The PDK used here is IHP SG13G2 with a modified .lib file: the timing, capacitance and power values were changed, while the .lef, .gds and wire RC files are unchanged. All results below are for the modified .lib, and differ from what the original PDK gives.

===== src/rtl/gen_reduce.sv =====
// Sink for a generator stream: launches one run with forwarded arguments, drains every beat,
// and reduces the stream to count / sum / min / max behind a ready/valid result handshake.
module gen_reduce #(
  parameter int WIDTH          = 32,
  parameter int COUNT_WIDTH    = 16,
  parameter int TIMEOUT_CYCLES = 0
) (
  input  logic                                _clock,
  input  logic                                _reset,
  input  logic                                _start,
  input  logic signed [WIDTH-1:0]             base,
  input  logic signed [WIDTH-1:0]             limit,
  input  logic signed [WIDTH-1:0]             step,
  input  logic                                throttle,
  input  logic                                _ready,
  output logic                                _valid,
  output logic                                _busy,
  output logic [COUNT_WIDTH-1:0]              _count,
  output logic signed [WIDTH+COUNT_WIDTH-1:0] _sum,
  output logic signed [WIDTH-1:0]             _min,
  output logic signed [WIDTH-1:0]             _max,
  output logic                                _timeout,
  output logic signed [WIDTH-1:0]             gen_base,
  output logic signed [WIDTH-1:0]             gen_limit,
  output logic signed [WIDTH-1:0]             gen_step,
  output logic                                gen__start,
  output logic                                gen__ready,
  input  logic signed [WIDTH-1:0]             gen_out0,
  input  logic                                gen__valid,
  input  logic                                gen__done
);

  typedef enum logic [1:0] {IDLE, START, COLLECT, RESULT} state_t;

  state_t      state;
  state_t      state_next;
  logic [31:0] timer;
  logic        accept;
  logic        end_stream;
  logic        timer_hit;

  // Handshake outputs are decoded straight from state so an async reset drops them at once.
  assign _valid     = (state == RESULT);
  assign _busy      = (state != IDLE);
  assign gen__start = (state == START);
  assign gen__ready = (state == COLLECT) && !throttle;

  assign accept     = gen__ready && gen__valid;
  assign end_stream = (state == COLLECT) && gen__done && !gen__valid;
  assign timer_hit  = (TIMEOUT_CYCLES > 0) && (state == COLLECT) && !accept && !end_stream &&
                      (timer == 32'(TIMEOUT_CYCLES - 1));

  always_ff @(posedge _clock or posedge _reset) begin
    if (_reset) state <= IDLE;
    else        state <= state_next;
  end

  always_comb begin
    state_next = state;
    case (state)
      IDLE:    if (_start) state_next = START;
      START:   state_next = COLLECT;
      COLLECT: if (end_stream || timer_hit) state_next = RESULT;
      RESULT:  if (_ready) state_next = IDLE;
      default: state_next = IDLE;
    endcase
  end

  always_ff @(posedge _clock or posedge _reset) begin
    if (_reset) begin
      gen_base  <= '0;
      gen_limit <= '0;
      gen_step  <= '0;
      _count    <= '0;
      _sum      <= '0;
      _min      <= '0;
      _max      <= '0;
      _timeout  <= 1'b0;
      timer     <= '0;
    end else if (state == IDLE && _start) begin
      gen_base  <= base;
      gen_limit <= limit;
      gen_step  <= step;
      _count    <= '0;
      _sum      <= '0;
      _min      <= '0;
      _max      <= '0;
      _timeout  <= 1'b0;
      timer     <= '0;
    end else if (state == COLLECT) begin
      if (accept) begin
        if (_count != '1) _count <= _count + 1'b1;
        _sum  <= _sum + {{COUNT_WIDTH{gen_out0[WIDTH-1]}}, gen_out0};
        // An empty accumulator (count 0) means this is the first beat: load both extremes.
        if (_count == '0 || gen_out0 < _min) _min <= gen_out0;
        if (_count == '0 || gen_out0 > _max) _max <= gen_out0;
        timer <= '0;
      end else if (TIMEOUT_CYCLES > 0 && !end_stream) begin
        timer <= timer + 32'd1;
        if (timer_hit) _timeout <= 1'b1;
      end
    end
  end

endmodule


===== config.mk =====
export PLATFORM = ihp-sg13g2
export DESIGN_NAME = gen_reduce
export DESIGN_NICKNAME = d
export VERILOG_FILES = /design/src/rtl/gen_reduce.sv
export SDC_FILE = /design/constraint.sdc
export NUM_CORES = 1
export LEC_CHECK = 0
export ABC_AREA = 0
export BUFFER_PORTS_ARGS = -buffer_cell sg13g2_buf_2
export CAP_MARGIN = 20
export CORE_MARGIN = 24
export CORE_UTILIZATION = 50
export CTS_CLUSTER_SIZE = 7
export DETAILED_ROUTE_END_ITERATION = 12
export GPL_TIMING_DRIVEN = 0
export HOLD_SLACK_MARGIN = 0.12
export LIB_FILES = /design/modified/sg13g2_stdcell_typ_1p20V_25C.lib
export PLACE_DENSITY_LB_ADDON = 0.3
export SYNTH_ARGS = -nofsm -noshare
export SYNTH_HDL_FRONTEND = slang
export SYNTH_SLANG_ARGS = --single-unit

===== constraint.sdc =====
create_clock -name _clock -period 5.7 [get_ports _clock]
set_clock_uncertainty 0.05 [all_clocks]
set_input_delay 0.855 -clock _clock [delete_from_list [all_inputs] [get_ports _clock]]
set_output_delay 0.855 -clock _clock [all_outputs]
set_load 0.005 [all_outputs]

===== ihp-sg13g2_excerpts/config.mk =====
# Excerpt of ihp-sg13g2/config.mk
# A value set with ?= is a default, which the design's own settings replace.
export DONT_USE_CELLS += \
sg13g2_lgcp_1 \
sg13g2_sighold \
sg13g2_slgcp_1 \
sg13g2_dfrbp_2
export CORE_MARGIN ?= 17.5
export PLACE_DENSITY ?= 0.65
export MIN_ROUTING_LAYER    ?= Metal2
export MAX_ROUTING_LAYER    ?= Metal5

===== ihp-sg13g2_excerpts/tech.lef =====
# Excerpt of ihp-sg13g2/lef/sg13g2_tech.lef
LAYER Metal1
  TYPE ROUTING ;
  DIRECTION HORIZONTAL ;
  PITCH 0.42 ;
  WIDTH 0.16 ;
END Metal1
LAYER Metal2
  TYPE ROUTING ;
  DIRECTION VERTICAL ;
  PITCH 0.48 ;
  WIDTH 0.20 ;
END Metal2
LAYER Metal3
  TYPE ROUTING ;
  DIRECTION HORIZONTAL ;
  PITCH 0.42 ;
  WIDTH 0.20 ;
END Metal3
LAYER Metal4
  TYPE ROUTING ;
  DIRECTION VERTICAL ;
  PITCH 0.48 ;
  WIDTH 0.20 ;
END Metal4
LAYER Metal5
  TYPE ROUTING ;
  DIRECTION HORIZONTAL ;
  PITCH 0.42 ;
  WIDTH 0.20 ;
END Metal5
# Excerpt of ihp-sg13g2/lef/sg13g2_stdcell.lef
SITE CoreSite
  CLASS CORE ;
  SIZE 0.48 BY 3.78 ;
END CoreSite

===== ihp-sg13g2_excerpts/setRC.tcl =====
# Excerpt of ihp-sg13g2/setRC.tcl
# kohm/um and pF/um, for estimates until the routed wires are extracted.
set_layer_rc -layer Metal2 -resistance 2.53519E-03 -capacitance 1.69121E-04
set_layer_rc -layer Metal3 -resistance 1.54329E-03 -capacitance 1.82832E-04
set_layer_rc -layer Metal4 -resistance 6.31424E-04 -capacitance 1.66454E-04
set_layer_rc -layer Metal5 -resistance 6.84051E-04 -capacitance 8.57431E-05
set_wire_rc -signal -resistance 2.07259E-03 -capacitance 1.73072E-04
set_wire_rc -clock -resistance 2.48603E-03 -capacitance 1.44812E-04

===== ihp-sg13g2_excerpts/modified/cells.lib =====
/* modified .lib (not the original values) */
/* An excerpt, not the whole library; the values are the modified ones that the flow read. It holds,
   for a selection of cell families, the type with the most instances after synthesis (run 1). It
   also covers part of the worst setup path after layout (run 1). Delay tables are given for some
   arcs of that path, cut to the rows and columns near its slews and loads. Where several tables fit
   an arc's edges, the slowest sets its delay; tables that set no delay on this path are left out.
   Further tables are examples, with their first few index points only. Everything else is left out.
   */
/* /design/modified/sg13g2_stdcell_typ_1p20V_25C.lib (modified) */
library (sg13g2_stdcell_typ_1p20V_25C) {
  delay_model : table_lookup;
  capacitive_load_unit (1,pf);
  leakage_power_unit : "1pW";
  time_unit : "1ns";
  voltage_unit : "1V";
  input_threshold_pct_fall : 50;
  input_threshold_pct_rise : 50;
  nom_voltage : 1.2;
  output_threshold_pct_fall : 50;
  output_threshold_pct_rise : 50;
  slew_lower_threshold_pct_fall : 20;
  slew_lower_threshold_pct_rise : 20;
  slew_upper_threshold_pct_fall : 80;
  slew_upper_threshold_pct_rise : 80;
  power_lut_template (POWER_7x7ds1) {
    variable_1 : input_transition_time;
    variable_2 : total_output_net_capacitance;
  }
  lu_table_template (TIMING_DELAY_7x7ds1) {
    variable_1 : input_net_transition;
    variable_2 : total_output_net_capacitance;
  }
  power_lut_template (passive_POWER_7x1ds1) {
    variable_1 : input_transition_time;
  }
  cell (sg13g2_a21oi_1) {
    area : 9.072;
    cell_leakage_power : 161.413;
    pin (Y) {
      direction : "output";
      function : "!((A1*A2)+B1)";
    }
    pin (A1) {
      direction : "input";
      capacitance : 0.00313448;
      rise_capacitance : 0.00310536;
      fall_capacitance : 0.0031636;
    }
    pin (A2) {
      direction : "input";
      capacitance : 0.00317147;
      rise_capacitance : 0.00321965;
      fall_capacitance : 0.00312329;
    }
    pin (B1) {
      direction : "input";
      capacitance : 0.00299342;
      rise_capacitance : 0.00306675;
      fall_capacitance : 0.0029201;
    }
  }
  cell (sg13g2_a221oi_1) {
    area : 14.5152;
    pin (Y) {
      direction : "output";
      function : "!((A1*A2)+(B1*B2)+C1)";
      timing () {
        related_pin : "B2";
        timing_sense : negative_unate;
        timing_type : combinational;
        when : "(A1 * !A2 * B1 * !C1)";
        cell_rise (TIMING_DELAY_7x7ds1) {
          index_1 ("0.0186, 0.0966");
          index_2 ("0.001, 0.0234, 0.039");
          values ( \
            "0.0697684, 0.199485, 0.288699", \
            "0.0885736, 0.219434, 0.308864" \
          );
        }
      }
    }
    pin (A1) {
      direction : "input";
      capacitance : 0.00308521;
      rise_capacitance : 0.0030589;
      fall_capacitance : 0.00311152;
    }
    pin (A2) {
      direction : "input";
      capacitance : 0.00312257;
      rise_capacitance : 0.00317279;
      fall_capacitance : 0.00307236;
    }
    pin (B1) {
      direction : "input";
      capacitance : 0.00304151;
      rise_capacitance : 0.00303286;
      fall_capacitance : 0.00305016;
    }
    pin (B2) {
      direction : "input";
      capacitance : 0.00314141;
      rise_capacitance : 0.00320866;
      fall_capacitance : 0.00307418;
    }
    pin (C1) {
      direction : "input";
      capacitance : 0.00297014;
      rise_capacitance : 0.0030507;
      fall_capacitance : 0.00288957;
    }
  }
  cell (sg13g2_and2_1) {
    area : 9.072;
    cell_leakage_power : 170.636;
    pin (X) {
      direction : "output";
      function : "(A*B)";
      timing () {
        related_pin : "A";
        timing_sense : positive_unate;
        timing_type : combinational;
        cell_rise (TIMING_DELAY_7x7ds1) {
          index_1 ("0.0186, 0.0966");
          index_2 ("0.001, 0.0234");
          values ( \
            "0.0490601, 0.0999607", \
            "0.0728805, 0.124501" \
          );
        }
      }
    }
    pin (A) {
      direction : "input";
      capacitance : 0.00302565;
      rise_capacitance : 0.0030278;
      fall_capacitance : 0.00302348;
    }
    pin (B) {
      direction : "input";
      capacitance : 0.00301798;
      rise_capacitance : 0.0030815;
      fall_capacitance : 0.00295446;
    }
  }
  cell (sg13g2_buf_1) {
    area : 7.2576;
    cell_leakage_power : 109.214;
    pin (X) {
      direction : "output";
      function : "A";
      timing () {
        related_pin : "A";
        timing_sense : positive_unate;
        timing_type : combinational;
        cell_rise (TIMING_DELAY_7x7ds1) {
          index_1 ("0.0186, 0.0966, 0.174");
          index_2 ("0.001, 0.0234, 0.039, 0.0648, 0.108, 0.18");
          values ( \
            "0.0457248, 0.10609, 0.14618, 0.212353, 0.322891, 0.507121", \
            "0.0763364, 0.13729, 0.177445, 0.243515, 0.354222, 0.538362", \
            "0.095485, 0.157117, 0.197196, 0.263377, 0.373936, 0.558354" \
          );
        }
      }
    }
    pin (A) {
      direction : "input";
      capacitance : 0.00233129;
      rise_capacitance : 0.00236151;
      fall_capacitance : 0.00230107;
    }
  }
  cell (sg13g2_dfrbpq_1) {
    area : 48.9888;
    cell_leakage_power : 556.462;
    pin (Q) {
      direction : "output";
      function : "IQ";
      timing () {
        related_pin : "CLK";
        timing_sense : non_unate;
        timing_type : rising_edge;
        cell_rise (TIMING_DELAY_7x7ds1) {
          index_1 ("0.0186, 0.0966, 0.174");
          index_2 ("0.001, 0.0234");
          values ( \
            "0.0765929, 0.108562", \
            "0.0950027, 0.127254", \
            "0.10758, 0.139772" \
          );
        }
      }
    }
    pin (CLK) {
      direction : "input";
      capacitance : 0.00396064;
      rise_capacitance : 0.00424617;
      fall_capacitance : 0.00362752;
      internal_power () {
        rise_power (passive_POWER_7x1ds1) {
          index_1 ("0.0186, 0.0966");
          values ( \
            "0.0104945, 0.0101275" \
          );
        }
      }
    }
    pin (D) {
      direction : "input";
      capacitance : 0.00203006;
      rise_capacitance : 0.00201563;
      fall_capacitance : 0.0020445;
    }
    pin (RESET_B) {
      direction : "input";
      capacitance : 0.00727392;
      rise_capacitance : 0.00728812;
      fall_capacitance : 0.00726208;
    }
    ff (IQ,IQN) {
      clear : "RESET_B'";
      clocked_on : "CLK";
      next_state : "D";
    }
  }
  cell (sg13g2_inv_1) {
    area : 5.4432;
    cell_leakage_power : 87.5744;
    pin (Y) {
      direction : "output";
      function : "!(A)";
      timing () {
        related_pin : "A";
        timing_sense : negative_unate;
        timing_type : combinational;
        cell_rise (TIMING_DELAY_7x7ds1) {
          index_1 ("0.0186, 0.0966");
          index_2 ("0.001, 0.0234, 0.039");
          values ( \
            "0.0191252, 0.0789541, 0.119167", \
            "0.0370451, 0.118462, 0.160278" \
          );
        }
      }
    }
    pin (A) {
      direction : "input";
      capacitance : 0.00329757;
      rise_capacitance : 0.00335708;
      fall_capacitance : 0.00323807;
    }
  }
  cell (sg13g2_mux2_1) {
    area : 18.144;
    cell_leakage_power : 241.412;
    pin (X) {
      direction : "output";
      function : "(!S*A0)+(S*A1)";
      timing () {
        related_pin : "S";
        timing_sense : negative_unate;
        timing_type : combinational;
        when : "(A0 * !A1)";
        cell_fall (TIMING_DELAY_7x7ds1) {
          index_1 ("0.174, 0.3294");
          index_2 ("0.001, 0.0234, 0.039");
          values ( \
            "0.121758, 0.163266, 0.186197", \
            "0.140983, 0.182551, 0.205418" \
          );
        }
      }
      internal_power () {
        related_pin : "S";
        rise_power (POWER_7x7ds1) {
          index_1 ("0.0186, 0.0966");
          index_2 ("0.001, 0.0234, 0.039");
          values ( \
            "0.00835063, 0.00870078, 0.00872608", \
            "0.0082666, 0.00859899, 0.00865272" \
          );
        }
      }
    }
    pin (A0) {
      direction : "input";
      capacitance : 0.00305861;
      rise_capacitance : 0.00310531;
      fall_capacitance : 0.00301189;
    }
    pin (A1) {
      direction : "input";
      capacitance : 0.00317307;
      rise_capacitance : 0.00321959;
      fall_capacitance : 0.00312655;
    }
    pin (S) {
      direction : "input";
      capacitance : 0.00555534;
      rise_capacitance : 0.00560625;
      fall_capacitance : 0.00550443;
    }
  }
  cell (sg13g2_nand2_1) {
    area : 7.2576;
    cell_leakage_power : 82.8705;
    pin (Y) {
      direction : "output";
      function : "!(A*B)";
      timing () {
        related_pin : "B";
        timing_sense : negative_unate;
        timing_type : combinational;
        cell_rise (TIMING_DELAY_7x7ds1) {
          index_1 ("0.0186, 0.0966, 0.174");
          index_2 ("0.001, 0.0234");
          values ( \
            "0.0148283, 0.0505327", \
            "0.0292525, 0.0747449", \
            "0.0369252, 0.094136" \
          );
        }
      }
    }
    pin (A) {
      direction : "input";
      capacitance : 0.00314566;
      rise_capacitance : 0.00319113;
      fall_capacitance : 0.0031002;
    }
    pin (B) {
      direction : "input";
      capacitance : 0.00324615;
      rise_capacitance : 0.00337467;
      fall_capacitance : 0.00311762;
    }
  }
  cell (sg13g2_nor2_1) {
    area : 7.2576;
    cell_leakage_power : 115.264;
    pin (Y) {
      direction : "output";
      function : "!(A+B)";
    }
    pin (A) {
      direction : "input";
      capacitance : 0.00361841;
      rise_capacitance : 0.00358449;
      fall_capacitance : 0.00365232;
    }
    pin (B) {
      direction : "input";
      capacitance : 0.00347368;
      rise_capacitance : 0.0035614;
      fall_capacitance : 0.00338595;
    }
  }
  cell (sg13g2_nor4_1) {
    area : 10.8864;
    pin (Y) {
      direction : "output";
      function : "!(A+B+C+D)";
      timing () {
        related_pin : "B";
        timing_sense : negative_unate;
        timing_type : combinational;
        cell_fall (TIMING_DELAY_7x7ds1) {
          index_1 ("0.174, 0.3294, 0.6408");
          index_2 ("0.001, 0.0234, 0.039");
          values ( \
            "0.043671, 0.0888937, 0.111546", \
            "0.057867, 0.118833, 0.147295", \
            "0.0767583, 0.162549, 0.201342" \
          );
        }
      }
    }
    pin (A) {
      direction : "input";
      capacitance : 0.00355423;
      rise_capacitance : 0.00351336;
      fall_capacitance : 0.0035951;
    }
    pin (B) {
      direction : "input";
      capacitance : 0.00357357;
      rise_capacitance : 0.00356271;
      fall_capacitance : 0.00358442;
    }
    pin (C) {
      direction : "input";
      capacitance : 0.00353707;
      rise_capacitance : 0.00355354;
      fall_capacitance : 0.00352059;
    }
    pin (D) {
      direction : "input";
      capacitance : 0.00337078;
      rise_capacitance : 0.00348011;
      fall_capacitance : 0.00326147;
    }
  }
  cell (sg13g2_o21ai_1) {
    area : 9.072;
    cell_leakage_power : 134.238;
    pin (Y) {
      direction : "output";
      function : "!((A1+A2)*B1)";
      timing () {
        related_pin : "A1";
        timing_sense : negative_unate;
        timing_type : combinational;
        cell_fall (TIMING_DELAY_7x7ds1) {
          index_1 ("0.0966, 0.174, 0.3294");
          index_2 ("0.001, 0.0234, 0.039");
          values ( \
            "0.0483201, 0.116526, 0.159545", \
            "0.0593248, 0.136157, 0.180875", \
            "0.0735702, 0.168002, 0.217768" \
          );
        }
      }
      internal_power () {
        related_pin : "B1";
        rise_power (POWER_7x7ds1) {
          index_1 ("0.0186, 0.0966, 0.174");
          index_2 ("0.001, 0.0234");
          values ( \
            "0.00157079, 0.00204713", \
            "0.00142854, 0.00182821", \
            "0.00156606, 0.00169404" \
          );
        }
      }
    }
    pin (A1) {
      direction : "input";
      capacitance : 0.00401214;
      rise_capacitance : 0.00412237;
      fall_capacitance : 0.00390191;
    }
    pin (A2) {
      direction : "input";
      capacitance : 0.00397531;
      rise_capacitance : 0.00419777;
      fall_capacitance : 0.00375286;
    }
    pin (B1) {
      direction : "input";
      capacitance : 0.00381946;
      rise_capacitance : 0.00392655;
      fall_capacitance : 0.00371237;
    }
  }
  cell (sg13g2_or2_1) {
    area : 9.072;
    cell_leakage_power : 93.0649;
    pin (X) {
      direction : "output";
      function : "(A+B)";
      timing () {
        related_pin : "A";
        timing_sense : positive_unate;
        timing_type : combinational;
        cell_rise (TIMING_DELAY_7x7ds1) {
          index_1 ("0.0186, 0.0966, 0.174");
          index_2 ("0.001, 0.0234, 0.039");
          values ( \
            "0.038893, 0.0844153, 0.114384", \
            "0.064536, 0.110419, 0.140425", \
            "0.0810729, 0.127556, 0.157533" \
          );
        }
      }
    }
    pin (A) {
      direction : "input";
      capacitance : 0.00274031;
      rise_capacitance : 0.00272982;
      fall_capacitance : 0.00275079;
    }
    pin (B) {
      direction : "input";
      capacitance : 0.0025498;
      rise_capacitance : 0.00260735;
      fall_capacitance : 0.00249225;
    }
  }
  cell (sg13g2_tielo) {
    area : 7.2576;
    cell_leakage_power : 60.7404;
    pin (L_LO) {
      direction : "output";
      function : "0";
    }
  }
  cell (sg13g2_xor2_1) {
    area : 14.5152;
    cell_leakage_power : 229.173;
    pin (X) {
      direction : "output";
      function : "(A^B)";
      timing () {
        related_pin : "A";
        timing_sense : non_unate;
        timing_type : combinational;
        cell_rise (TIMING_DELAY_7x7ds1) {
          index_1 ("0.0186, 0.0966");
          index_2 ("0.001, 0.0234");
          values ( \
            "0.0552026, 0.179227", \
            "0.0820992, 0.210341" \
          );
        }
      }
    }
    pin (A) {
      direction : "input";
      capacitance : 0.00764121;
      rise_capacitance : 0.00773215;
      fall_capacitance : 0.00755025;
    }
    pin (B) {
      direction : "input";
      capacitance : 0.00683036;
      rise_capacitance : 0.0069383;
      fall_capacitance : 0.00672242;
    }
  }
}

(results with the modified .lib)
; After elaboration in Yosys (flattened, before gate mapping)
; Index checks and enable logic that the tools add are counted.
[totals]
in_bits = 135
romBits = 0
out_inout_bits = 229
latchBits = 0
mem_count = 0
elab_cells = 60
ram_bits = 0
regBits = 226
[classes]
multipliers = 0
add_sub_neg = 2
reduce_logical = 22
shift = 0
magnitude_cmp = 2
muxes = 19
eq_ne = 7
n_bitwise = 0
div_mod_pow = 0
[op_table]
columns = cell, n
row1 = 32-bit 2-to-1 mux, 8
row2 = 48-bit 2-to-1 mux, 3
row3 = 16-bit 2-to-1 mux, 4
row4 = 48-bit adder, 1
row5 = 32-bit > comparator, 1
row6 = 32-bit less-than comparator, 1
row7 = 16-bit by 1-bit adder with 16-bit output (second input constant), 1
row8 = 16-bit zero test, 1
row9 = 16-bit inequality test (second input constant), 1
row10 = 3-bit AND reduction, 4
row11 = 2-bit nonzero test, 6
row12 = 2-bit one-hot mux with 4 select lines, 1
row13 = 2-bit 2-to-1 mux, 3
row14 = 2-bit inequality test (second input constant), 3
row15 = 1-bit logical AND, 5
row16 = 2-bit == test (second input constant), 2
row17 = 2-bit by 1-bit == test with 1-bit output (second input constant), 1
row18 = 1-bit zero test, 2
row19 = 2-bit zero test, 1
row20 = 1-bit logical OR, 2
row21 = 2-bit AND reduction, 1

; Depth between registers and ports, before layout
; Gate-level depths: netlist (run 1).
[logic_depth]
ltp_word = 6
mapped_depth = 14
depth_no_buf = 10

; Worst setup path after synthesis (run 1)
; Ideal clock, no wire load.
[synth_timing]
path_type = in2reg
start = in gen_out0[4]
end = reg _sum[47]
required_time_ns = 5.586
path_buffers = 2
path_stages = 12
setup_time_ns = 0.064
path_slack_ns = 3.683
arrival_ns = 1.903
path_cell_list = buf_8 xnor2_1 nor4_2 a21oi_2 a221oi_1 buf_8 a21oi_2 o21ai_1 nand2_2 or4_1 nor2b_1 a221oi_1
[synth_via]
elab_chain_cells = 4
[synth_lines]
columns = element, line
row1 = "start, declared", 28  ; input logic signed [WIDTH-1:0] gen_out0,
row2 = 48-bit adder, 93  ; _sum <= _sum + {{COUNT_WIDTH{gen_out0[WIDTH-1]}}, gen_out0};
row3 = 48-bit 2-to-1 mux, 91  ; if (accept) begin
row4 = 48-bit 2-to-1 mux, 90  ; end else if (state == COLLECT) begin
row5 = 48-bit 2-to-1 mux, 80  ; end else if (state == IDLE && _start) begin
row6 = "end signal, assigned", 93
row7 = "end, declared", 19  ; output logic signed [WIDTH+COUNT_WIDTH-1:0] _sum,
; No other way between the ends. The select of a mux whose other input is x is not followed.
; A chain may end at the register's enable or synchronous reset.

; Final worst setup path (run 1)
[layout_timing]
start = in gen_out0[3]
end = reg _max[13]
[layout_via]
elab_chain_cells = 4
[layout_lines]
columns = element, line
row1 = 32-bit > comparator, 96  ; if (_count == '0 || gen_out0 > _max) _max <= gen_out0;
row2 = 1-bit logical OR, 96
row3 = 2-bit nonzero test (no line), n/a
row4 = 3-bit AND reduction (no line), n/a
row5 = "end signal, assigned", 96
row6 = "end, declared", 21  ; output logic signed [WIDTH-1:0] _max,
; No other way between the ends.

; The excerpt's cells in the synthesized netlist (run 1)
[synth_cells_by_type]
columns = cell_type, n, area_um2
row1 = dfrbpq_1, 226, 11071.5
row2 = mux2_1, 172, 3120.8
row3 = o21ai_1, 128, 1161.2
row4 = nand2_1, 114, 827.4
row5 = nor2_1, 97, 704.0
row6 = buf_1, 83, 602.4
row7 = inv_1, 67, 364.7
row8 = a21oi_1, 63, 571.5
row9 = nor4_1, 45, 489.9
row10 = and2_1, 38, 344.7
row11 = xor2_1, 36, 522.5
row12 = or2_1, 35, 317.5
row13 = a221oi_1, 34, 493.5
row14 = tielo, 1, 7.3
row15 = types not in the excerpt (23), 371, 4118.0
row16 = total, 1510, 24716.9

; Cell delays on the worst setup path of the routed design (run 1)
; Extracted parasitics: loads include the wires, and delays are computed at the effective capacitance, not at the whole load.
[layout_path_start]
path_type = in2reg
port_arrival_ns = 0.8550
[layout_arcs]
columns = cell_type, pins, edge_in_out, input_wire_delay_ns, in_slew_ns, fanout, load_pF, cell_delay_ns, t_out_ns
row1 = buf_2, A -> X, rise -> rise, 0.0001, 0.0001, 2, 0.0135, 0.0608, 0.9159
row2 = buf_2, A -> X, rise -> rise, 0.0002, 0.0342, 3, 0.0123, 0.0744, 0.9905
row3 = buf_1, A -> X, rise -> rise, 0.0000, 0.0332, 8, 0.0381, 0.1496, 1.1402
row4 = nand2b_1, A_N -> Y, rise -> rise, 0.0003, 0.1476, 3, 0.0129, 0.0754, 1.2159
row5 = nand2b_1, B -> Y, rise -> fall, 0.0001, 0.0386, 1, 0.0043, 0.0326, 1.2486
row6 = a221oi_1, B2 -> Y, fall -> rise, 0.0000, 0.0226, 4, 0.0254, 0.2113, 1.4599
row7 = nor4_1, B -> Y, rise -> fall, 0.0006, 0.2397, 1, 0.0066, 0.0625, 1.5231
row8 = nor4_1, A -> Y, fall -> rise, 0.0001, 0.0410, 2, 0.0112, 0.1297, 1.6529
row9 = a221oi_1, A1 -> Y, rise -> fall, 0.0001, 0.1266, 1, 0.0061, 0.0796, 1.7326
row10 = nor3_1, A -> Y, fall -> rise, 0.0001, 0.0635, 1, 0.0139, 0.1093, 1.8420
row11 = o21ai_1, A1 -> Y, rise -> fall, 0.0003, 0.1084, 1, 0.0033, 0.0572, 1.8995
row12 = nand2_1, B -> Y, fall -> rise, 0.0000, 0.0318, 1, 0.0032, 0.0210, 1.9204
row13 = buf_2, A -> X, rise -> rise, 0.0000, 0.0186, 5, 0.0369, 0.1018, 2.0222
row14 = buf_2, A -> X, rise -> rise, 0.0004, 0.0771, 3, 0.0402, 0.1322, 2.1549
row15 = buf_1, A -> X, rise -> rise, 0.0005, 0.0838, 8, 0.0771, 0.2684, 2.4238
row16 = mux2_1, S -> X, rise -> fall, 0.0004, 0.2917, 1, 0.0037, 0.1414, 2.5656
[layout_path_end]
arrival_ns = 2.5656
required_time_ns = 5.8689
path_slack_ns = 3.3033

(results with the modified .lib)
==> results_dict.tcl, run 1 <==
set metrics [dict create \
    status "finished, final reports clean" \
    grt_overflow 0 \
    cts_buffer_depth 3 \
    synth_comb_area_leader "simple AND/OR/NAND/NOR gates" \
    dr.first_iter.drc_count 945 \
    drt-total-wl_mm 71.18 \
    maxCapViolCount 0 \
    yosysUniqueCellTypes 37 \
    antenna_left 0 \
    clkPwrFrac_pct 22.7 \
    syn_inst 1510 \
    dpl.hpwl_mm 56.56 \
    rows 58 \
    area_delta_synth_final_pct 25.53 \
    start_util_pct 50.73 \
    ioPinCount 364 \
    clock_latency_ns 0.29 \
    ir_drop_v 0.003925 \
    post-cts-setup-buffer-count 0 \
    path_class "input port to register" \
    numClockSinks 226 \
    grt_max_degree 9 \
    p_sw_share_pct 30.84 \
    synth.ff_latch_count 226 \
    syn_area_per_cell_sq_um 16.37 \
    cts-hold-fix-buffers 25 \
    drv_fanout 0 \
    crit_fanout 8 \
    post-place-ws_ns 3.021 \
    final_core_util_pct 63.68 \
    gp_congestion 0.6317 \
    synth_most_common_cell "dfrbpq_1" \
    viasPerCell 6.530 \
    arrival_ns 2.57 \
    pwr-share-comb_pct 36.4 \
    end_kind "register" \
    worst_pin_slew_ns 0.3138 \
    p_sw_mw 2.536 \
    start_kind "input port" \
    drc 0 \
    power_density_nw_per_um2 265.0 \
    yosysSeqAreaShare_pct 44.79 \
    clk_pin_slew_ns 0.02 \
    fin_ws_ns 3.303 \
    globalRouteTotalUtil_pct 12.33 \
    hold_viol_final 0 \
    relSlewSlack_pct 87.49 \
    yosysTopAreaCell "dfrbpq_1" \
    clock.fmax_mhz 417.2 \
    core_area_sq_um 48720 \
    yosysWarnings 1 \
    synth_nets 1645 \
    fp.dieW_um 270.3 \
    cts_tree "done" \
    drive_gt1_share_pct 21.49 \
    synth.cell_area_sq_um 24720 \
    portBuffers 335 \
    seqPwrFrac_pct 40.9 \
    wl_per_cell_um 35.08 \
    synth_xor_xnor_area_share_pct 4.052 \
    die-area_sq_um 73080 \
    antenna_found_initial 0 \
    synthSimpleGateAreaFrac_pct 20.74 \
    numCtsBuffers 42 \
    fin_area_sq_um 31030 \
    antenna_cells 0 \
    cp.required_ns 5.87 \
    final_nets 2158 \
    setup_violations 0 \
    place_area_sq_um 28550 \
    yosys-top-cells-area "dfrbpq_1 45%, mux2_1 13%, o21ai_1 4.7%" \
    report.final.slew_viol_count 0 \
    cts_resized 0 \
    hold_ws_ns 0.1185 \
    synth_commonest_cells "226 x dfrbpq_1, 172 x mux2_1, 128 x o21ai_1, 114 x nand2_1, 97 x nor2_1" \
    p_int_mw 5.684 \
    fin_crit_sh_pct 42.05 \
    hp-class "register to register" \
    firstDrtPassIters 5 \
    synth-compound-area-share_pct 11.36 \
    synth.top_cell.area_share_pct 44.79 \
    htree_levels 3 \
    vias 13250 \
    nFillCells 2415 \
    yosys-mux-area-fraction_pct 13.10 \
    synth_ff_type "dfrbpq_1" \
    grt_pass1_wl_mm 102.8 \
    period_minus_slack_ns 2.397 \
    ctsRootBufferMaster "buf_8" \
    rsz0062_at_grt "false" \
    p_leak_nw 1410 \
    n_tap_cell 0 \
    die_height_um 270.3 \
    grt_pass1_vias 13080 \
]
==> power groups by stage <==
stage	sequential, mW	combinational (mW)	clock [mW]
2_1_floorplan	3.34	1.66	0
3_3_place_gp	3.39	2.73	0
3_5_place_dp	3.36	2.85	0
4_1_cts	3.35	2.99	1.87
5_1_grt	3.42	3.25	1.93
6_report	3.36	2.99	1.87
==> final timing paths <==
path                                   start            to  slack, ns  cells after the start
worst min-delay path            gen_step[25]  gen_step[25]       0.12                      1
worst max-delay path             gen_out0[3]      _max[13]       3.30                     16
worst max register to register      state[1]  gen_step[26]       3.97                      9
min in group asynchronous             _reset      _sum[46]       1.04                      4
max in group asynchronous             _reset       _min[1]       3.93                      6
worst min register to register  gen_step[25]  gen_step[25]       0.12                      1
==> state kept, by name, summed over array words and instances, names as in the netlist <==
signal	flops
_count	16
_max	32
_min	32
_sum	48
gen_base	32
gen_limit	32
gen_step	32
state	2
==> layout by cell type, fill, tap and decap left out, types with 3 or more instances in the layout <==
| cell type | Yosys | routed |
|---|---|---|
| buf_2 | 29 | 364 |
| dfrbpq_1 | 226 | 226 |
| buf_1 | 83 | 192 |
| mux2_1 | 172 | 172 |
| o21ai_1 | 128 | 128 |
| nand2_1 | 114 | 114 |
| nor2_1 | 97 | 97 |
| inv_1 | 67 | 67 |
| a21oi_1 | 63 | 63 |
| nand2b_1 | 46 | 46 |
| nor4_1 | 45 | 45 |
| nor2b_1 | 43 | 43 |
| nand3_1 | 42 | 42 |
| buf_16 | 1 | 42 |
| nor3_1 | 40 | 40 |
| and2_1 | 38 | 38 |
| xor2_1 | 36 | 36 |
| or2_1 | 35 | 35 |
| a221oi_1 | 34 | 34 |
| nand4_1 | 33 | 33 |
| xnor2_1 | 33 | 33 |
| a21o_1 | 27 | 27 |
| dlygate4sd3_1 | 0 | 25 |
| a22oi_1 | 18 | 18 |
| buf_8 | 3 | 12 |
| or3_1 | 11 | 11 |
| and3_1 | 10 | 10 |
| buf_4 | 8 | 8 |
| and4_1 | 6 | 6 |
| nand3b_1 | 6 | 6 |
| or4_1 | 4 | 4 |
| mux2_2 | 4 | 4 |
| a21oi_2 | 3 | 3 |
==> kinds of logic after synthesis <==
group | after synthesis
AO/OA/AOI/OAI | 273
AND/OR/NAND/NOR | 573
multiplexers | 177
XOR/XNOR | 69
buffers and inverters | 191
flip-flops | 226
other | 1
==> per-layer routing <==
metal   wire length, um  vias to the layer above  global-route usage (%)
Metal5               69                        -                       0
Metal3            32840                      515                   20.14
Metal4             3736                        8                  0.3657
Metal2            34540                     6231                   29.82
Metal1                -                     6496                       -
==> final cells by class <==
| class | count | area (sq um) | share of cell area [%] |
|---|---|---|---|
| tie cells | 1 | 7.258 | 0.02339 |
| multi-input cells | 1092 | 12180 | 39.24 |
| plain buffers | 124 | 1098 | 3.538 |
| clock buffers | 50 | 2072 | 6.678 |
| inverters | 67 | 364.7 | 1.175 |
| repair buffers | 469 | 4238 | 13.66 |
| flip-flops and latches | 226 | 11070 | 35.68 |
==> per-stage QoR <==
stage,cells,power (mW),TNS [ns]
after CTS,2029,8.208,0
after detailed placement,1954,6.211,0
after global placement,1845,6.112,-271.41
after global routing,2029,8.603,0
after floorplan,1510,4.993,0
final,2029,8.222,0
==> critical path, cell delays in order <==
cell	delay, ns
buf_2	0.06
buf_2	0.07
buf_1	0.15
nand2b_1	0.08
nand2b_1	0.03
a221oi_1	0.21
nor4_1	0.06
nor4_1	0.13
a221oi_1	0.08
nor3_1	0.11
o21ai_1	0.06
nand2_1	0.02
buf_2	0.10
buf_2	0.13
buf_1	0.27
mux2_1	0.14
Note: power is estimated with default switching activity, not from simulation.
==> run 2, diff against run 1 <==
==> constraint.sdc (replaced) <==
create_clock -name _clock -period 2.4 [get_ports _clock]
set_clock_uncertainty 0.05 [all_clocks]
set_input_delay 0.36 -clock _clock [delete_from_list [all_inputs] [get_ports _clock]]
set_output_delay 0.36 -clock _clock [all_outputs]
set_load 0.005 [all_outputs]
(results with the modified .lib)
==> results_dict.tcl, run 2 (same netlist as run 1, synthesis figures left out) <==
set metrics [dict create \
    status "finished, final reports clean" \
    numCtsBuffers 42 \
    setup_violations 0 \
    fin_area_sq_um 31030 \
    worst_pin_slew_ns 0.3118 \
    cts_buffer_depth 3 \
    ioPinCount 364 \
    mostFrequentLayoutCell "buf_2" \
    place_area_sq_um 28530 \
    seqPwrFrac_pct 40.9 \
    maxCapViolCount 0 \
    firstDrtPassIters 5 \
    report.final.slew_viol_count 0 \
    power_density_nw_per_um2 630.1 \
    dr.first_iter.drc_count 954 \
    drt-total-wl_mm 71.59 \
    globalRouteTotalUtil_pct 12.38 \
    cts-hold-fix-buffers 24 \
    htree_levels 3 \
    fp.dieW_um 270.3 \
    gp_congestion 0.6341 \
    wl_metal3_mm 32.11 \
    hold_viol_final 0 \
    cts_tree "done" \
    p_leak_nw 1403 \
    start_kind "input port" \
    dp.cells 1951 \
    largest_register_ffs 48 \
    grt_max_degree 9 \
    end_kind "register" \
    ir_drop_v 0.009846 \
    largest-register "_sum" \
    final_nets 2156 \
    post-cts-setup-buffer-count 0 \
    viasPerCell 6.636 \
    rsz0062_at_grt "false" \
    setup_tns_ns 0 \
    final_cell_mix "364 x buf_2, 226 x dfrbpq_1, 189 x buf_1" \
    start_util_pct 50.73 \
    clock.fmax_mhz 515.6 \
    clkPwrFrac_pct 22.8 \
    vias 13450 \
    p_sw_mw 6.064 \
    fin_crit_sh_pct 80.81 \
    die-area_sq_um 73080 \
    hp-class "register to register" \
    p_int_mw 13.48 \
    nFillCells 2480 \
    drv_fanout 0 \
    rows 58 \
    antenna_found_initial 0 \
    antenna_left 0 \
    final_core_util_pct 63.68 \
    area_delta_synth_final_pct 25.53 \
    ctsRootBufferMaster "buf_8" \
    cts_resized 0 \
    crit_fanout 8 \
    r2r_slack_ns 0.69 \
    period_minus_slack_ns 1.939 \
    path_class "input port to register" \
    p_sw_share_pct 31.02 \
    relSlewSlack_pct 87.57 \
    grt_pass1_vias 13190 \
    drc 0 \
    portBuffers 335 \
    clock_latency_ns 0.29 \
    dpl.hpwl_mm 57.16 \
    wl_metal4_mm 3.678 \
    cp.required_ns 2.57 \
    drive_gt1_share_pct 21.56 \
    arrival_ns 2.11 \
    pwr-share-comb_pct 36.3 \
    antenna_cells 0 \
    drt-metal2-wl_mm 35.73 \
    finalPower_mw 19.55 \
    stdcell_count 2027 \
    clk_pin_slew_ns 0.02 \
    die_height_um 270.3 \
    numClockSinks 226 \
    n_tap_cell 0 \
    grt_overflow 0 \
    wl_per_cell_um 35.32 \
    grt_pass1_wl_mm 103.6 \
    core_area_sq_um 48720 \
]
run 2: changes by cell type in the layout (fill, tap and decap cells not counted):
cell,delta
inv_4,+1
dlygate4sd3_1,+1
buf_1,-3
inv_1,-1
run 2: layer usage:
layer	vias up	share of wire, %	GRT usage (%)
Metal5	-	0.099	0
Metal4	19	5.1	0.4011
Metal3	571	45	19.65
Metal2	6364	50	30.64
Metal1	6497	-	-
run 2: final timing paths:
path | from | to | cells after the start
min in group asynchronous | _reset | _sum[10] | 4
hold reg to reg | gen_step[14] | gen_step[14] | 1
hold / removal | gen_step[14] | gen_step[14] | 1
setup reg to reg | _min[30] | _min[15] | 12
max in group asynchronous | _reset | _min[0] | 6
setup / recovery | gen_out0[3] | _max[17] | 16
run 2: area by class of cell:
cell class	instances	area (sq um)	share of cell area, %
Tie cell	1	7.258	0.02339
Buffer	124	1098	3.538
Sequential cell	226	11070	35.68
Inverter	67	370.1	1.193
Clock buffer	50	2072	6.678
Multi-Input combinational cell	1092	12180	39.24
Timing Repair Buffer	467	4233	13.64
run 2: worst max-delay path, stage by stage:
cell and delay [ns]:
buf_2 0.05, buf_2 0.07, buf_1 0.16, nand2b_1 0.08, nand2b_1 0.03, a221oi_1 0.20
nor4_1 0.06, nor4_1 0.13, a221oi_1 0.08, nor3_1 0.12, o21ai_1 0.06, nand2_1 0.02
buf_2 0.11, buf_2 0.14, buf_1 0.28, mux2_1 0.15
run 2: through the flow:
stage          worst slack [ns]  hold slack [ns]
2_1_floorplan            0.7001          0.09695
3_3_place_gp             0.1797           0.1092
3_5_place_dp             0.2167           0.1078
4_1_cts                  0.5075           0.1200
5_1_grt                  0.3723           0.1224
6_report                 0.4605           0.1163
run 2: power by group through the flow:
stage / registers, mW / clock network (mW) / logic (mW)
6_report: 7.99 / 4.46 / 7.10
3_3_place_gp: 7.93 / 0 / 6.48
4_1_cts: 7.96 / 4.45 / 7.09
2_1_floorplan: 7.84 / 0 / 3.93
5_1_grt: 8.12 / 4.60 / 7.69
3_5_place_dp: 8.00 / 0 / 6.77
==> run 3, diff against run 2 <==
==> constraint.sdc (replaced) <==
create_clock -name _clock -period 2 [get_ports _clock]
set_clock_uncertainty 0.05 [all_clocks]
set_input_delay 0.3 -clock _clock [delete_from_list [all_inputs] [get_ports _clock]]
set_output_delay 0.3 -clock _clock [all_outputs]
set_load 0.005 [all_outputs]
(results with the modified .lib)
==> results_dict.tcl, run 3 (same netlist as run 1, synthesis figures left out) <==
set metrics [dict create \
    portBuffers 335 \
    setup_tns_ns 0 \
    drive_gt1_share_pct 20.57 \
    start_util_pct 50.73 \
    clock_latency_ns 0.29 \
    grt_overflow 0 \
    ir_drop_v 0.01094 \
    clock.fmax_mhz 532.7 \
    relSlewSlack_pct 87.52 \
    finalPower_mw 23.93 \
    n_tap_cell 0 \
    cp_slowest_cell "buf_1" \
    post-cts-setup-buffer-count 0 \
    viasPerCell 6.766 \
    fp.dieW_um 270.3 \
    cts_tree "done" \
    status "finished, final reports clean" \
    final_cell_mix "364 x buf_2, 226 x dfrbpq_1, 189 x buf_1" \
    firstDrtPassIters 5 \
    vias 14370 \
    period_minus_slack_ns 1.877 \
    drt-total-wl_mm 78.16 \
    dpl.hpwl_mm 57.16 \
    numCtsBuffers 42 \
    arrival_ns 2.05 \
    mostFrequentLayoutCell "buf_2" \
    start_kind "input port" \
    drc 0 \
    area_delta_synth_final_pct 31.94 \
    ioPinCount 364 \
    drv_fanout 0 \
    p_leak_nw 1356 \
    report.final.slew_viol_count 0 \
    worstPathCellList "buf_2, buf_2, buf_1, nand2b_1, nand2b_1, a221oi_1, nor4_1, nor4_1, a221oi_1, nor3_1, o21ai_1, nand2_1, buf_2, buf_2, buf_1, mux2_1" \
    power_density_nw_per_um2 733.8 \
    largest_register_ffs 48 \
    wl_per_cell_um 36.80 \
    rsz0062_at_grt "false" \
    dr.first_iter.drc_count 1065 \
    clk_pin_slew_ns 0.02 \
    die-area_sq_um 73080 \
    max_stage_delay_ns 0.28 \
    fin_crit_sh_pct 93.85 \
    r2r_start "state[0]" \
    r2r_slack_ns 0.23 \
    maxCapViolCount 0 \
    cts-hold-fix-buffers 123 \
    ctsRootBufferMaster "buf_8" \
    hold_viol_final 0 \
    crit_fanout 8 \
    globalRouteTotalUtil_pct 13.52 \
    worst_pin_slew_ns 0.3128 \
    end_kind "register" \
    grt_max_degree 9 \
    cts_buffer_depth 3 \
    cp-startpoint "gen_out0[3]" \
    antenna_found_initial 0 \
    largest-register "_sum" \
    antenna_left 0 \
    grt_pass1_wl_mm 112.2 \
    crit_top_cell "buf_2" \
    gp_congestion 0.6341 \
    htree_levels 3 \
    die_height_um 270.3 \
    path_class "input port to register" \
    rows 58 \
    setup_violations 0 \
    hp-class "register to register" \
    cp.required_ns 2.17 \
    cts_resized 0 \
    final_nets 2253 \
    core_area_sq_um 48720 \
    grt_pass1_vias 13820 \
    nFillCells 2268 \
    min_from "gen_step[4]" \
    antenna_cells 0 \
    numClockSinks 226 \
]
-- run 3: worst paths after layout --
| check | endpoint | cells after the start |
|---|---|---|
| min in group asynchronous | _sum[10] | 4 |
| max in group asynchronous | _min[0] | 6 |
| worst max-delay path | _max[17] | 16 |
| worst max register to register | gen_limit[4] | 9 |
| worst min register to register | gen_step[4] | 1 |
| worst min-delay path | gen_step[4] | 1 |
-- run 3: through the flow --
| stage | instance area, sq um | hold WS [ns] | worst slack (ns) | utilization (%) | instances |
|---|---|---|---|---|---|
| after floorplan | 24720 | 0.09695 | 0.3601 | - | 1510 |
| after global placement | 27760 | 0.1092 | -0.1603 | 56.98 | 1845 |
| after detailed placement | 28530 | 0.1078 | -0.1233 | 58.56 | 1951 |
| after CTS | 32610 | 0.1200 | 0.1675 | 66.93 | 2124 |
| after global routing | 32610 | 0.1220 | 0.03230 | 66.93 | 2124 |
| final | 32610 | 0.1197 | 0.1229 | 66.93 | 2124 |
-- run 3: power breakdown --
group          switching (mW)  internal [mW]  total, mW
logic                    4.59           4.25       8.84
registers                1.19           8.50       9.69
clock network            1.83           3.57       5.40
total                    7.61           16.3       23.9
-- run 3: area by class of cell --
type,count,area (sq um),area share (%)
Buffer,124,1098,3.366
Sequential cell,226,11070,33.95
Tie cell,1,7.258,0.02225
Inverter,67,370.1,1.135
Timing Repair Buffer,564,5817,17.84
Multi-Input combinational cell,1092,12180,37.34
Clock buffer,50,2072,6.354
-- run 3: metal layers --
metal | share of wire (%) | global-route usage [%] | wire, um
Metal4 | 5.7 | 0.7609 | 4481
Metal2 | 51 | 34.21 | 39760
Metal3 | 43 | 20.58 | 33870
Metal5 | 0.069 | 0 | 54
-- run 3: critical path: cells and delay by family --
kind / cells / cell delay (ns)
AO/OA/AOI/OAI: 3 / 0.34
buffers and inverters: 6 / 0.82
multiplexers: 1 / 0.14
AND/OR/NAND/NOR: 6 / 0.44
